**src/rtl/stopwatch_pkg.sv**
```systemverilog
// Shared definitions for the stopwatch control sequencer.
package stopwatch_pkg;

    typedef enum logic [1:0] {
        IDLE   = 2'd0,
        RUN    = 2'd1,
        PAUSED = 2'd2,
        DONE   = 2'd3
    } sw_state_t;

    localparam int unsigned DEFAULT_DEBOUNCE_CYCLES = 16;

endpackage

```
**src/rtl/btn_debounce.sv**
```systemverilog
// Button conditioner: 2-FF synchroniser, stability-count debouncer and a
// registered single-cycle pulse on each accepted rising level.
module btn_debounce
    import stopwatch_pkg::*;
#(
    parameter int unsigned DEBOUNCE_CYCLES = DEFAULT_DEBOUNCE_CYCLES,
    parameter int unsigned CNT_W           = 20
) (
    input  logic clk,
    input  logic rst,
    input  logic raw,
    output logic press
);

    localparam logic [CNT_W-1:0] CNT_LAST = CNT_W'(DEBOUNCE_CYCLES - 1);

    logic             sync1;
    logic             s;
    logic             db;
    logic [CNT_W-1:0] cnt;

    always_ff @(posedge clk) begin
        if (rst) begin
            sync1 <= 1'b0;
            s     <= 1'b0;
            db    <= 1'b0;
            cnt   <= '0;
            press <= 1'b0;
        end else begin
            sync1 <= raw;
            s     <= sync1;
            press <= 1'b0;
            if (s != db) begin
                if (cnt == CNT_LAST) begin
                    db    <= s;
                    cnt   <= '0;
                    press <= s & ~db;
                end else begin
                    cnt <= cnt + CNT_W'(1);
                end
            end else begin
                // Any return to the accepted level discards the partial count.
                cnt <= '0;
            end
        end
    end

endmodule

```
**src/rtl/stopwatch_ctrl.sv**
```systemverilog
// Stopwatch control sequencer: conditions the four buttons and runs the
// IDLE/RUN/PAUSED/DONE state machine driving run enable, clear and hold.
module stopwatch_ctrl
    import stopwatch_pkg::*;
#(
    parameter int unsigned DEBOUNCE_CYCLES = DEFAULT_DEBOUNCE_CYCLES,
    parameter int unsigned CNT_W           = 20,
    parameter bit          STOP_AT_WRAP    = 1'b0
) (
    input  logic       clk,
    input  logic       rst,
    input  logic       btn_start,
    input  logic       btn_pause,
    input  logic       btn_reset,
    input  logic       btn_lap,
    input  logic       overflow,
    output logic       run_en,
    output logic       clr,
    output logic       hold,
    output logic [1:0] state
);

    logic press_start;
    logic press_pause;
    logic press_reset;
    logic press_lap;

    btn_debounce #(.DEBOUNCE_CYCLES(DEBOUNCE_CYCLES), .CNT_W(CNT_W)) u_db_start (
        .clk(clk), .rst(rst), .raw(btn_start), .press(press_start)
    );
    btn_debounce #(.DEBOUNCE_CYCLES(DEBOUNCE_CYCLES), .CNT_W(CNT_W)) u_db_pause (
        .clk(clk), .rst(rst), .raw(btn_pause), .press(press_pause)
    );
    btn_debounce #(.DEBOUNCE_CYCLES(DEBOUNCE_CYCLES), .CNT_W(CNT_W)) u_db_reset (
        .clk(clk), .rst(rst), .raw(btn_reset), .press(press_reset)
    );
    btn_debounce #(.DEBOUNCE_CYCLES(DEBOUNCE_CYCLES), .CNT_W(CNT_W)) u_db_lap (
        .clk(clk), .rst(rst), .raw(btn_lap), .press(press_lap)
    );

    sw_state_t state_q, state_d;
    logic      hold_q, hold_d;
    logic      clr_q, clr_d;

    always_ff @(posedge clk) begin
        if (rst) begin
            state_q <= IDLE;
            hold_q  <= 1'b0;
            clr_q   <= 1'b0;
        end else begin
            state_q <= state_d;
            hold_q  <= hold_d;
            clr_q   <= clr_d;
        end
    end

    // Ignored presses fall through, so only the highest-priority effective one acts.
    always_comb begin
        state_d = state_q;
        hold_d  = hold_q;
        clr_d   = 1'b0;
        if (press_reset) begin
            state_d = IDLE;
            clr_d   = 1'b1;
            hold_d  = 1'b0;
        end else begin
            case (state_q)
                IDLE: begin
                    if (press_start) state_d = RUN;
                end
                RUN: begin
                    if (STOP_AT_WRAP && overflow) state_d = DONE;
                    else if (press_pause)         state_d = PAUSED;
                    else if (press_lap)           hold_d  = ~hold_q;
                end
                PAUSED: begin
                    if (press_start || press_pause) state_d = RUN;
                    else if (press_lap)             hold_d  = ~hold_q;
                end
                DONE: ;
                default: state_d = IDLE;
            endcase
        end
    end

    assign run_en = (state_q == RUN);
    assign clr    = clr_q;
    assign hold   = hold_q;
    assign state  = state_q;

endmodule

```
**config.mk**
```make
export PLATFORM = asap7
export DESIGN_NAME = stopwatch_ctrl
export DESIGN_NICKNAME = d
export VERILOG_FILES = /design/src/rtl/stopwatch_pkg.sv /design/src/rtl/btn_debounce.sv /design/src/rtl/stopwatch_ctrl.sv
export SDC_FILE = /design/constraint.sdc
export NUM_CORES = 1
export LEC_CHECK = 0
export ABC_AREA = 1
export BUFFER_PORTS_ARGS = -buffer_cell BUFx2_ASAP7_75t_R
export CORE_ASPECT_RATIO = 0.9
export CORE_MARGIN = 0.5
export CORE_UTILIZATION = 55
export CORNER = TC
export DETAILED_ROUTE_END_ITERATION = 12
export GPL_TIMING_DRIVEN = 0
export HOLD_SLACK_MARGIN = 2.0
export PLACE_DENSITY = 0.84
export SLEW_MARGIN = 20
export SYNTH_ARGS = -nofsm -noshare
export SYNTH_HDL_FRONTEND = slang
export SYNTH_SLANG_ARGS = --single-unit
export TNS_END_PERCENT = 10
```
**constraint.sdc**
```tcl
# times in ps, capacitances in fF
create_clock -name clk -period 340 [get_ports clk]
set_input_delay 85 -clock clk [delete_from_list [all_inputs] [get_ports clk]]
set_output_delay 85 -clock clk [all_outputs]
set_load 5 [all_outputs]
```
==> summary.md, run 1 <==
| Metric | Value |
|---|---|
| Total track usage | `a little over 8%` |
| Critical Path End Type | `output port` |
| TritonCTS buffer count | `9` |
| First DRT Iteration DRCs | `56` |
| Clock Pin Slew Worst Setup and Hold Paths | `29 ps` |
| RSZ-0062 raised after global routing | `no` |
| Syn-to-layout area delta | `7.14%` |
| Die area | `175 sq um` |
| First-pass GRT wire length | `roughly 2 mm` |
| Via count | `around 4.8k` |
| FP Rows | `42` |
| Netlist cell types | `27` |
| Clk buf depth | `2` |
| H-tree lvl count | `3` |
| Worst setup SP type | `register` |
| Final ANT Viol Nets | `0` |
| Post-cts resize count | `0` |
| Reg2reg start | `u_db_lap.cnt[5]` |
| Setup violators final | `0` |
| Fin util | `around three fifths` |
| Syn nets | `approximately 660` |
| Dpl ws | `between 40 and 50 ps` |
| Crit Path Max Fanout | `4` |
| Detailed Place HPWL | `roughly 870 microns` |
| Drc violations | `0` |
| Area of the multi-input gates | `48.4 sq um` |
| Hold_buf cts | `0` |
| Mean routed wirelength per cell | `around 1.5 microns` |
| Register area share after synthesis | `35.4%` |
| Synth warn | `1` |
| Fin crit share | `86.1%` |
| Post-Syn Area | `around 80 sq um` |
| Worst R2R End | `u_db_lap.cnt[10]` |
| Avg Synthesized Cell Area | `around 0.13 sq um` |
| Worst R2R Path Depth | `7` |
| Fin crit period | `slightly below 300 ps` |
| # nets final | `slightly below 700` |
| Crit Path Category | `register to output port` |
| Syn Inst Count | `roughly 650` |
| Largest net degree at the start of global routing | `17` |
| Worst EP arrival | `208 ps` |
| TritonRoute pass-1 iters | `2` |
| Height of the die | `12.6 microns` |
| Leakage | `slightly below 0.08 uW` |
| CTS tree | `done` |
| Setup tns final | `0 ps` |
| Worst EP required | `255 ps` |
| Ys flop type | `DFFHQNx1` |
| Final slew viol count | `0` |
| Clk root buf | `BUFx4` |
| Gr ovfl total | `0` |
| Diodes inserted | `0` |
| Yosys reg bits | `100` |
| Worst slew pin tran | `about 110 ps` |
| Via-to-Cell Ratio | `between 6 and 7` |
| Placer congestion estimate | `between 0.5 and 0.6` |
| Launch point of the critical path | `state[1]` |
| Power Dens Cells | `about 7300 mW/mm^2` |
| Drt total wl | `between 1 and 1.5 mm` |
| Slew headroom | `about two thirds` |
| Maximum clock rate | `around 3400 MHz` |
| Starting Density | `a little under three fifths` |
| Min-delay worst type | `primary input to register` |
| Clock skew | `slightly above 5 ps` |
| Share of cells above drive strength 1 | `between 20% and 30%` |
| Clock sink total | `100` |
| Post-CTS setup buffer count | `0` |
| Final worst slack | `47.1 ps` |
| Peak supply drop | `approximately 0.0046 V` |
| Number of global-route vias before repair | `around 4.7k` |
| Core area | `roughly 150 sq um` |
| Reg2Reg Setup Slack | `between 60 and 70 ps` |
| Later-pin clock latency in the skew report | `approximately 67 ps` |
| Crit path to | `run_en` |
| Fillcell total | `~700` |
| Number of I/O pins | `12` |
| Max cap viols | `0` |
| Status | `completed` |
| PortBufs | `9` |
| Die X | `13.9 microns` |
| Async set-reset flop share out of synthesis | `0%` |
| Final Hold Viols | `0` |
| Sequential Area | `29.2 sq um` |
Yosys cell counts, drive strengths merged, types with 2 or more instances:
master	instances	share of area, %
AND4	6	0.74
INV	78	4.3
BUF	12	1.5
AND3	12	1.3
NAND3	25	4.9
NOR2	130	14
OR4	2	0.25
XNOR2	5	0.97
OA21	5	0.62
OR3	3	0.32
OR2	2	0.21
OAI21	20	2.8
NAND2	120	13
DFFHQN	100	35
AOI21	35	5.0
NOR3	14	2.7
AO21	7	0.74
AND2	37	3.9
XOR2	34	6.6
per-stage QoR:
step	power, uW	instances	cell area [sq um]	hold slack [ps]
after floorplan	374	649	82.3	48.5
after global placement	376	742	85.4	49.3
after detailed placement	376	742	85.4	49.6
after global routing	656	758	88.2	27.5
after CTS	645	758	88.2	31.8
final	641	758	88.2	33.8
critical path: stages (launching register included):
cell,delay (ps)
DFFHQNx1,69
INVx1,22
NOR2x1,17
BUFx2,33
worst min-delay path by stage:
stage	end	slack [ps]	startpoint	cells past startpoint
2_1_floorplan	u_db_lap.s	49	u_db_lap.sync1	1
3_3_place_gp	u_db_pause.s	49	u_db_pause.sync1	1
3_5_place_dp	u_db_reset.s	50	u_db_reset.sync1	1
4_1_cts	u_db_lap.sync1	32	btn_lap	2
5_1_grt	u_db_lap.sync1	28	btn_lap	2
6_report	u_db_lap.sync1	34	btn_lap	2
per-layer routing:
metal  share of wire [%]  GRT usage, %  vias up  wire length [microns]
M7                     0             0        -                      0
M6                     0             0        0                      0
M5                   1.9          2.67        0                     21
M4                   5.1          1.70       15                     57
M3                    49          16.5      110                    548
M2                    44          19.6     2585                    486
M1                     -             -     2041                      -
sequential cells by signal (all words and copies together) (netlist names), 2 cells and up:
name	flops
state	2
u_db_reset.cnt	20
u_db_pause.cnt	20
u_db_lap.cnt	20
u_db_start.cnt	20
cell families after synthesis:
logic type                count (synthesis)  synth area share, %
xor gates and xnor gates                 39                 7.60
and+or+nand+nor                         351                 41.6
buffers and inverters                    90                 5.76
AOI/OAI and AO/OA                        69                 9.59
DFF                                     100                 35.4
layout make-up:
cell class | instances | share of cell area, %
plain buffers | 12 | 1.37
clock buffers | 15 | 3.03
clock inverters | 1 | 0.116
inverters | 78 | 4.00
multi-input cells | 459 | 54.9
flip-flops and latches | 100 | 33.1
well taps | 84 | 2.78
repair buffers | 9 | 0.744
report_power, final:
part	internal, uW	total (uW)	switching, uW	leakage (uW)
clock network	160	281	120	0.00393
logic	4.96	12.8	7.84	0.0510
registers	347	348	1.36	0.0219
layout by cell type (no fill, tap or decap), types with 12 or more instances in the layout:
cell type / n
INVx1: 74
NAND2x1: 116
NOR3x1: 14
NOR2x1: 124
AND3x1: 12
BUFx2: 14
AND2x2: 37
DFFHQNx1: 100
NAND3x1: 25
AOI21x1: 35
OAI21x1: 20
XOR2x2: 34
Power figures use the tool's default switching activity.
==> run 2: changes to the inputs <==
--- a/config.mk
+++ b/config.mk
@@ -14,7 +14,7 @@
 export DETAILED_ROUTE_END_ITERATION = 12
 export GPL_TIMING_DRIVEN = 0
 export HOLD_SLACK_MARGIN = 2.0
-export PLACE_DENSITY = 0.84
+export PLACE_DENSITY = 0.79
 export SLEW_MARGIN = 20
 export SYNTH_ARGS = -nofsm -noshare
 export SYNTH_HDL_FRONTEND = slang
==> run 2 against run 1 <==
Against the previous run:
- first-iteration DRC count increased by 39%
- sequential share of layout area increased by 0.48 points
- highest routed layer unchanged
- setup slack improved by 2.5 ps
- total power decreased by 15%
- core utilization decreased by 0.87 points
- clock-buffer cell count decreased by 2
- register-to-register slack about the same
- critical endpoint unchanged
- wire length decreased by 3.1%
- cell count decreased by 0.26%
- largest cell class unchanged
- worst hold slack improved by 2.1 ps
- clock skew decreased by 0.76 ps
==> summary.md, run 2 (same netlist as run 1, synthesis figures left out) <==
| Metric | Value |
|---|---|
| Status | `completed` |
| Final Hold Viols | `0` |
| FP Rows | `between 40 and 50` |
| CTS tree | `done` |
| Worst R2R End | `u_db_lap.cnt[12]` |
| Detailed Place HPWL | `833 microns` |
| Fillcell total | `slightly above 700` |
| Commonest non-fill, non-tap cell in the layout | `NOR2x1` |
| Maximum clock rate | `about 3400 MHz` |
| Diodes inserted | `0` |
| Power Dens Cells | `6260 mW/mm^2` |
| Final ANT Viol Nets | `0` |
| Clock Pin Slew Worst Setup and Hold Paths | `27 ps` |
| Fin crit share | `85.4%` |
| Die X | `13.9 microns` |
| Slowest CP cell | `DFFHQNx1` |
| Via-to-Cell Ratio | `approximately 6.1` |
| Hold_buf cts | `0` |
| Min-delay worst type | `primary input to register` |
| Crit-path max cell delay | `69 ps` |
| Core area | `roughly 150 sq um` |
| Later-pin clock latency in the skew report | `roughly 66 ps` |
| PortBufs | `9` |
| Max cap viols | `0` |
| Peak supply drop | `around 0.0026 V` |
| Crit Path Category | `register to output port` |
| RSZ-0062 raised after global routing | `no` |
| Clk buf depth | `2` |
| Worst EP required | `roughly 260 ps` |
| CP cell instances | `INVx1 -> NOR2x1 -> BUFx2` |
| Design area | `between 80 and 90 sq um` |
| Clk root buf | `BUFx4` |
| Reg2Reg Setup Slack | `70 ps` |
| Critical Path End Type | `output port` |
| Worst EP arrival | `around 210 ps` |
| Clock skew | `around 4.4 ps` |
| First-pass GRT wire length | `between 1.5 and 2 mm` |
| Height of the die | `about 13 microns` |
| Share of cells above drive strength 1 | `about a fifth` |
| First DRT Iteration DRCs | `between 70 and 80` |
| Mean routed wirelength per cell | `1.43 microns` |
| Number of global-route vias before repair | `roughly 4.6k` |
| Fin crit period | `a little under 300 ps` |
| Setup violators final | `0` |
| Drc violations | `0` |
| Crit Path Max Fanout | `4` |
| Launch point of the critical path | `state[1]` |
| Clock sink total | `100` |
| TritonRoute pass-1 iters | `2` |
| Worst setup SP type | `register` |
| Post-CTS setup buffer count | `0` |
| Starting Density | `a little under three fifths` |
| Number of I/O pins | `12` |
| Placer congestion estimate | `~0.54` |
| Worst slew pin tran | `108 ps` |
| Total track usage | `between 8 and 9%` |
| # nets final | `around 680` |
| H-tree lvl count | `3` |
| Leakage | `between 0.07 and 0.08 uW` |
| Via count | `4,643` |
| Largest net degree at the start of global routing | `15` |
| Post-cts resize count | `0` |
| Slew headroom | `around 66%` |
| Die area | `about 180 sq um` |
| Commonest non-fill, non-tap cells in the layout | `124 x NOR2x1, 116 x NAND2x1, 100 x DFFHQNx1` |
| Syn-to-layout area delta | `5.60%` |
| Placed cell areas | `between 80 and 90 sq um` |
| Gr ovfl total | `0` |
| Final slew viol count | `0` |
| Worst R2R Path Depth | `7` |
| TritonCTS buffer count | `9` |
| Drt total wl | `around 1.1 mm` |
| Reg2reg start | `u_db_lap.cnt[5]` |
| Setup tns final | `0 ps` |
| Crit path to | `run_en` |
[run 2: cell count changes in the layout (fill, tap and decap cells not counted)]
cell | previous run | this run
BUFx24 | 3 | 0
BUFx2 | 14 | 15
INVx3 | 0 | 1
INVx5 | 1 | 0
[run 2: metrics by stage]
stage,utilization (%),power [uW],std cells,hold slack (ps),worst slack [ps]
after floorplan,-,374,649,48.5,75.7
after global placement,58.6,376,742,48.7,52.6
after detailed placement,58.6,376,742,49.0,50.2
after CTS,59.6,549,756,33.8,46.7
after global routing,59.6,559,756,29.9,38.7
final,59.6,544,756,35.8,49.6
[run 2: worst min-delay path by stage]
stage                             endpoint             start  depth (start not counted)  slack, ps
after floorplan                 u_db_lap.s    u_db_lap.sync1                          1         49
after global placement          u_db_lap.s    u_db_lap.sync1                          1         49
after detailed placement      u_db_reset.s  u_db_reset.sync1                          1         49
after CTS                 u_db_reset.sync1         btn_reset                          2         34
after global routing      u_db_reset.sync1         btn_reset                          2         30
final                     u_db_reset.sync1         btn_reset                          2         36
[run 2: final cells by class]
type	count	area, sq um	area share, %
plain buffers	12	1.21	1.39
inverters	78	3.53	4.06
clock inverters	1	0.0729	0.0839
repair buffers	9	0.656	0.755
well taps	84	2.45	2.82
flip-flops and latches	100	29.2	33.6
clock buffers	13	1.43	1.64
multi-input cells	459	48.4	55.7
[run 2: worst max-delay path, delay by kind of cell (launching register included)]
kind,cells,cell delay [ps]
buffers and inverters,2,54
DFF,1,69
and+or+nand+nor,1,17
[run 2: routing by layer]
| metal | up-vias | GRT usage, % | routed length, microns |
|---|---|---|---|
| M1 | 2039 | - | - |
| M2 | 2485 | 18.8 | 479 |
| M3 | 108 | 16.4 | 530 |
| M4 | 11 | 2.51 | 51 |
| M5 | 0 | 1.99 | 18 |
| M6 | 0 | 0 | 0 |
| M7 | - | 0 | 0 |
[run 2: power by group]
| part | internal, uW | switching (uW) |
|---|---|---|
| Clock | 75.0 | 108 |
| Sequential | 347 | 1.34 |
| Combinational | 4.96 | 7.77 |
==> run 3: changes to the inputs <==
--- a/config.mk
+++ b/config.mk
@@ -12,7 +12,6 @@
 export CORE_UTILIZATION = 55
 export CORNER = TC
 export DETAILED_ROUTE_END_ITERATION = 12
-export GPL_TIMING_DRIVEN = 0
 export HOLD_SLACK_MARGIN = 2.0
 export PLACE_DENSITY = 0.79
 export SLEW_MARGIN = 20
==> run 3 against run 2 <==
Against the previous run:
- combinational power is essentially flat
- sequential share of layout area grew 0.062 points
- final area shrank 0.18%
==> summary.md, run 3 (same netlist as run 1, synthesis figures left out) <==
| Metric | Value |
|---|---|
| Slew headroom | `approximately 66%` |
| Crit Path Category | `register to output port` |
| Clock skew | `around 5.5 ps` |
| Share of cells above drive strength 1 | `19.5%` |
| Fillcell total | `743` |
| Max cap viols | `0` |
| H-tree lvl count | `3` |
| Final Hold Viols | `0` |
| Drt total wl | `1.09 mm` |
| Detailed Place HPWL | `~840 microns` |
| Diodes inserted | `0` |
| Maximum clock rate | `~3400 MHz` |
| Final slew viol count | `0` |
| Setup violators final | `0` |
| Min-delay worst type | `primary input to register` |
| Worst EP required | `~260 ps` |
| CTS tree | `done` |
| Core area | `~150 sq um` |
| Crit Path Max Fanout | `4` |
| Sequential Area | `slightly below 30 sq um` |
| Number of I/O pins | `12` |
| Critical Path End Type | `output port` |
| Power Dens Cells | `6730 mW/mm^2` |
| # nets final | `670` |
| Clock Pin Slew Worst Setup and Hold Paths | `between 20 and 30 ps` |
| Dpl ws | `60.9 ps` |
| Slowest CP cell | `DFFHQNx1` |
| Peak supply drop | `roughly 0.0035 V` |
| Area of the multi-input gates | `~48 sq um` |
| Placer congestion estimate | `0.527` |
| Fin crit share | `86.1%` |
| Post-cts resize count | `0` |
| Hold_buf cts | `0` |
| Gr ovfl total | `0` |
| Number of global-route vias before repair | `between 4k and 5k` |
| Drc violations | `0` |
| Crit-path max cell delay | `~69 ps` |
| Commonest non-fill, non-tap cells in the layout | `124 x NOR2x1, 116 x NAND2x1, 100 x DFFHQNx1` |
| Via count | `approximately 4.6k` |
| Clk buf depth | `2` |
| Worst slew pin tran | `roughly 110 ps` |
| Die X | `around 14 microns` |
| Design area | `~87 sq um` |
| Total track usage | `between 8 and 9%` |
| Fin crit period | `~290 ps` |
| Height of the die | `around 13 microns` |
| Via-to-Cell Ratio | `~6` |
| Final ANT Viol Nets | `0` |
| Status | `completed` |
| Reg2Reg Setup Slack | `60 ps` |
| RSZ-0062 raised after global routing | `no` |
| First DRT Iteration DRCs | `~90` |
| Leakage | `around 0.074 uW` |
| Final worst slack | `around 47 ps` |
| Syn-to-layout area delta | `5.40%` |
| Starting Density | `between 50% and 60%` |
| Post-CTS setup buffer count | `0` |
| FP Rows | `42` |
| PortBufs | `10` |
| Worst setup SP type | `register` |
| Setup tns final | `0 ps` |
| TritonCTS buffer count | `9` |
| Die area | `~180 sq um` |
| TritonRoute pass-1 iters | `4` |
| Clk root buf | `BUFx4` |
| Worst EP arrival | `around 210 ps` |
| Placed cell areas | `roughly 85 sq um` |
| Mean routed wirelength per cell | `1.45 microns` |
| Clock sink total | `100` |
| Largest net degree at the start of global routing | `21` |
| CP cell instances | `INVx1 -> NOR2x1 -> BUFx2` |
| Later-pin clock latency in the skew report | `a little under 70 ps` |
| First-pass GRT wire length | `slightly below 2 mm` |
| Commonest non-fill, non-tap cell in the layout | `NOR2x1` |
-- run 3: path summary, 6_finish.rpt --
check / cells past startpoint / start / to
setup / recovery: 3 / state[1] / run_en
hold / removal: 2 / btn_start / u_db_start.sync1
setup reg to reg: 8 / u_db_lap.cnt[0] / u_db_lap.cnt[14]
hold reg to reg: 1 / u_db_pause.sync1 / u_db_pause.s
-- run 3: through the flow --
stage	util (%)	cells	power [uW]	hold WS, ps
after detailed placement	58.1	736	376	48.9
final	59.5	752	584	34.7
after global placement	58.1	736	376	48.8
after global routing	59.5	752	598	29.2
after CTS	59.5	752	587	32.3
after floorplan	-	649	374	48.5
-- run 3: cell type report --
| cell class | count | share of cell area (%) |
|---|---|---|
| multi-input cells | 459 | 55.8 |
| flip-flops and latches | 100 | 33.6 |
| inverters | 78 | 4.07 |
| well taps | 84 | 2.82 |
| clock buffers | 15 | 2.24 |
| repair buffers | 15 | 1.34 |
| clock inverters | 1 | 0.118 |
-- run 3: power breakdown --
part           total, uW  internal (uW)  switching (uW)
combinational       12.6           4.88            7.69
sequential           348            347            1.32
clock                223            108             115
-- run 3: per-layer routing --
metal / global-route usage, % / wire length (microns) / vias to the layer above
M1: - / - / 2029
M2: 17.9 / 456 / 2486
M3: 17.2 / 566 / 110
M4: 2.88 / 53 / 11
M5: 1.76 / 13 / 0
M6: 0 / 0 / 0
M7: 0 / 0 / -
-- run 3: critical path: cells and delay by family, from the launching register on --
family,cells,cell delay (ps)
flip-flops,1,69
AND/OR/NAND/NOR,1,17
buffers and inverters,2,54
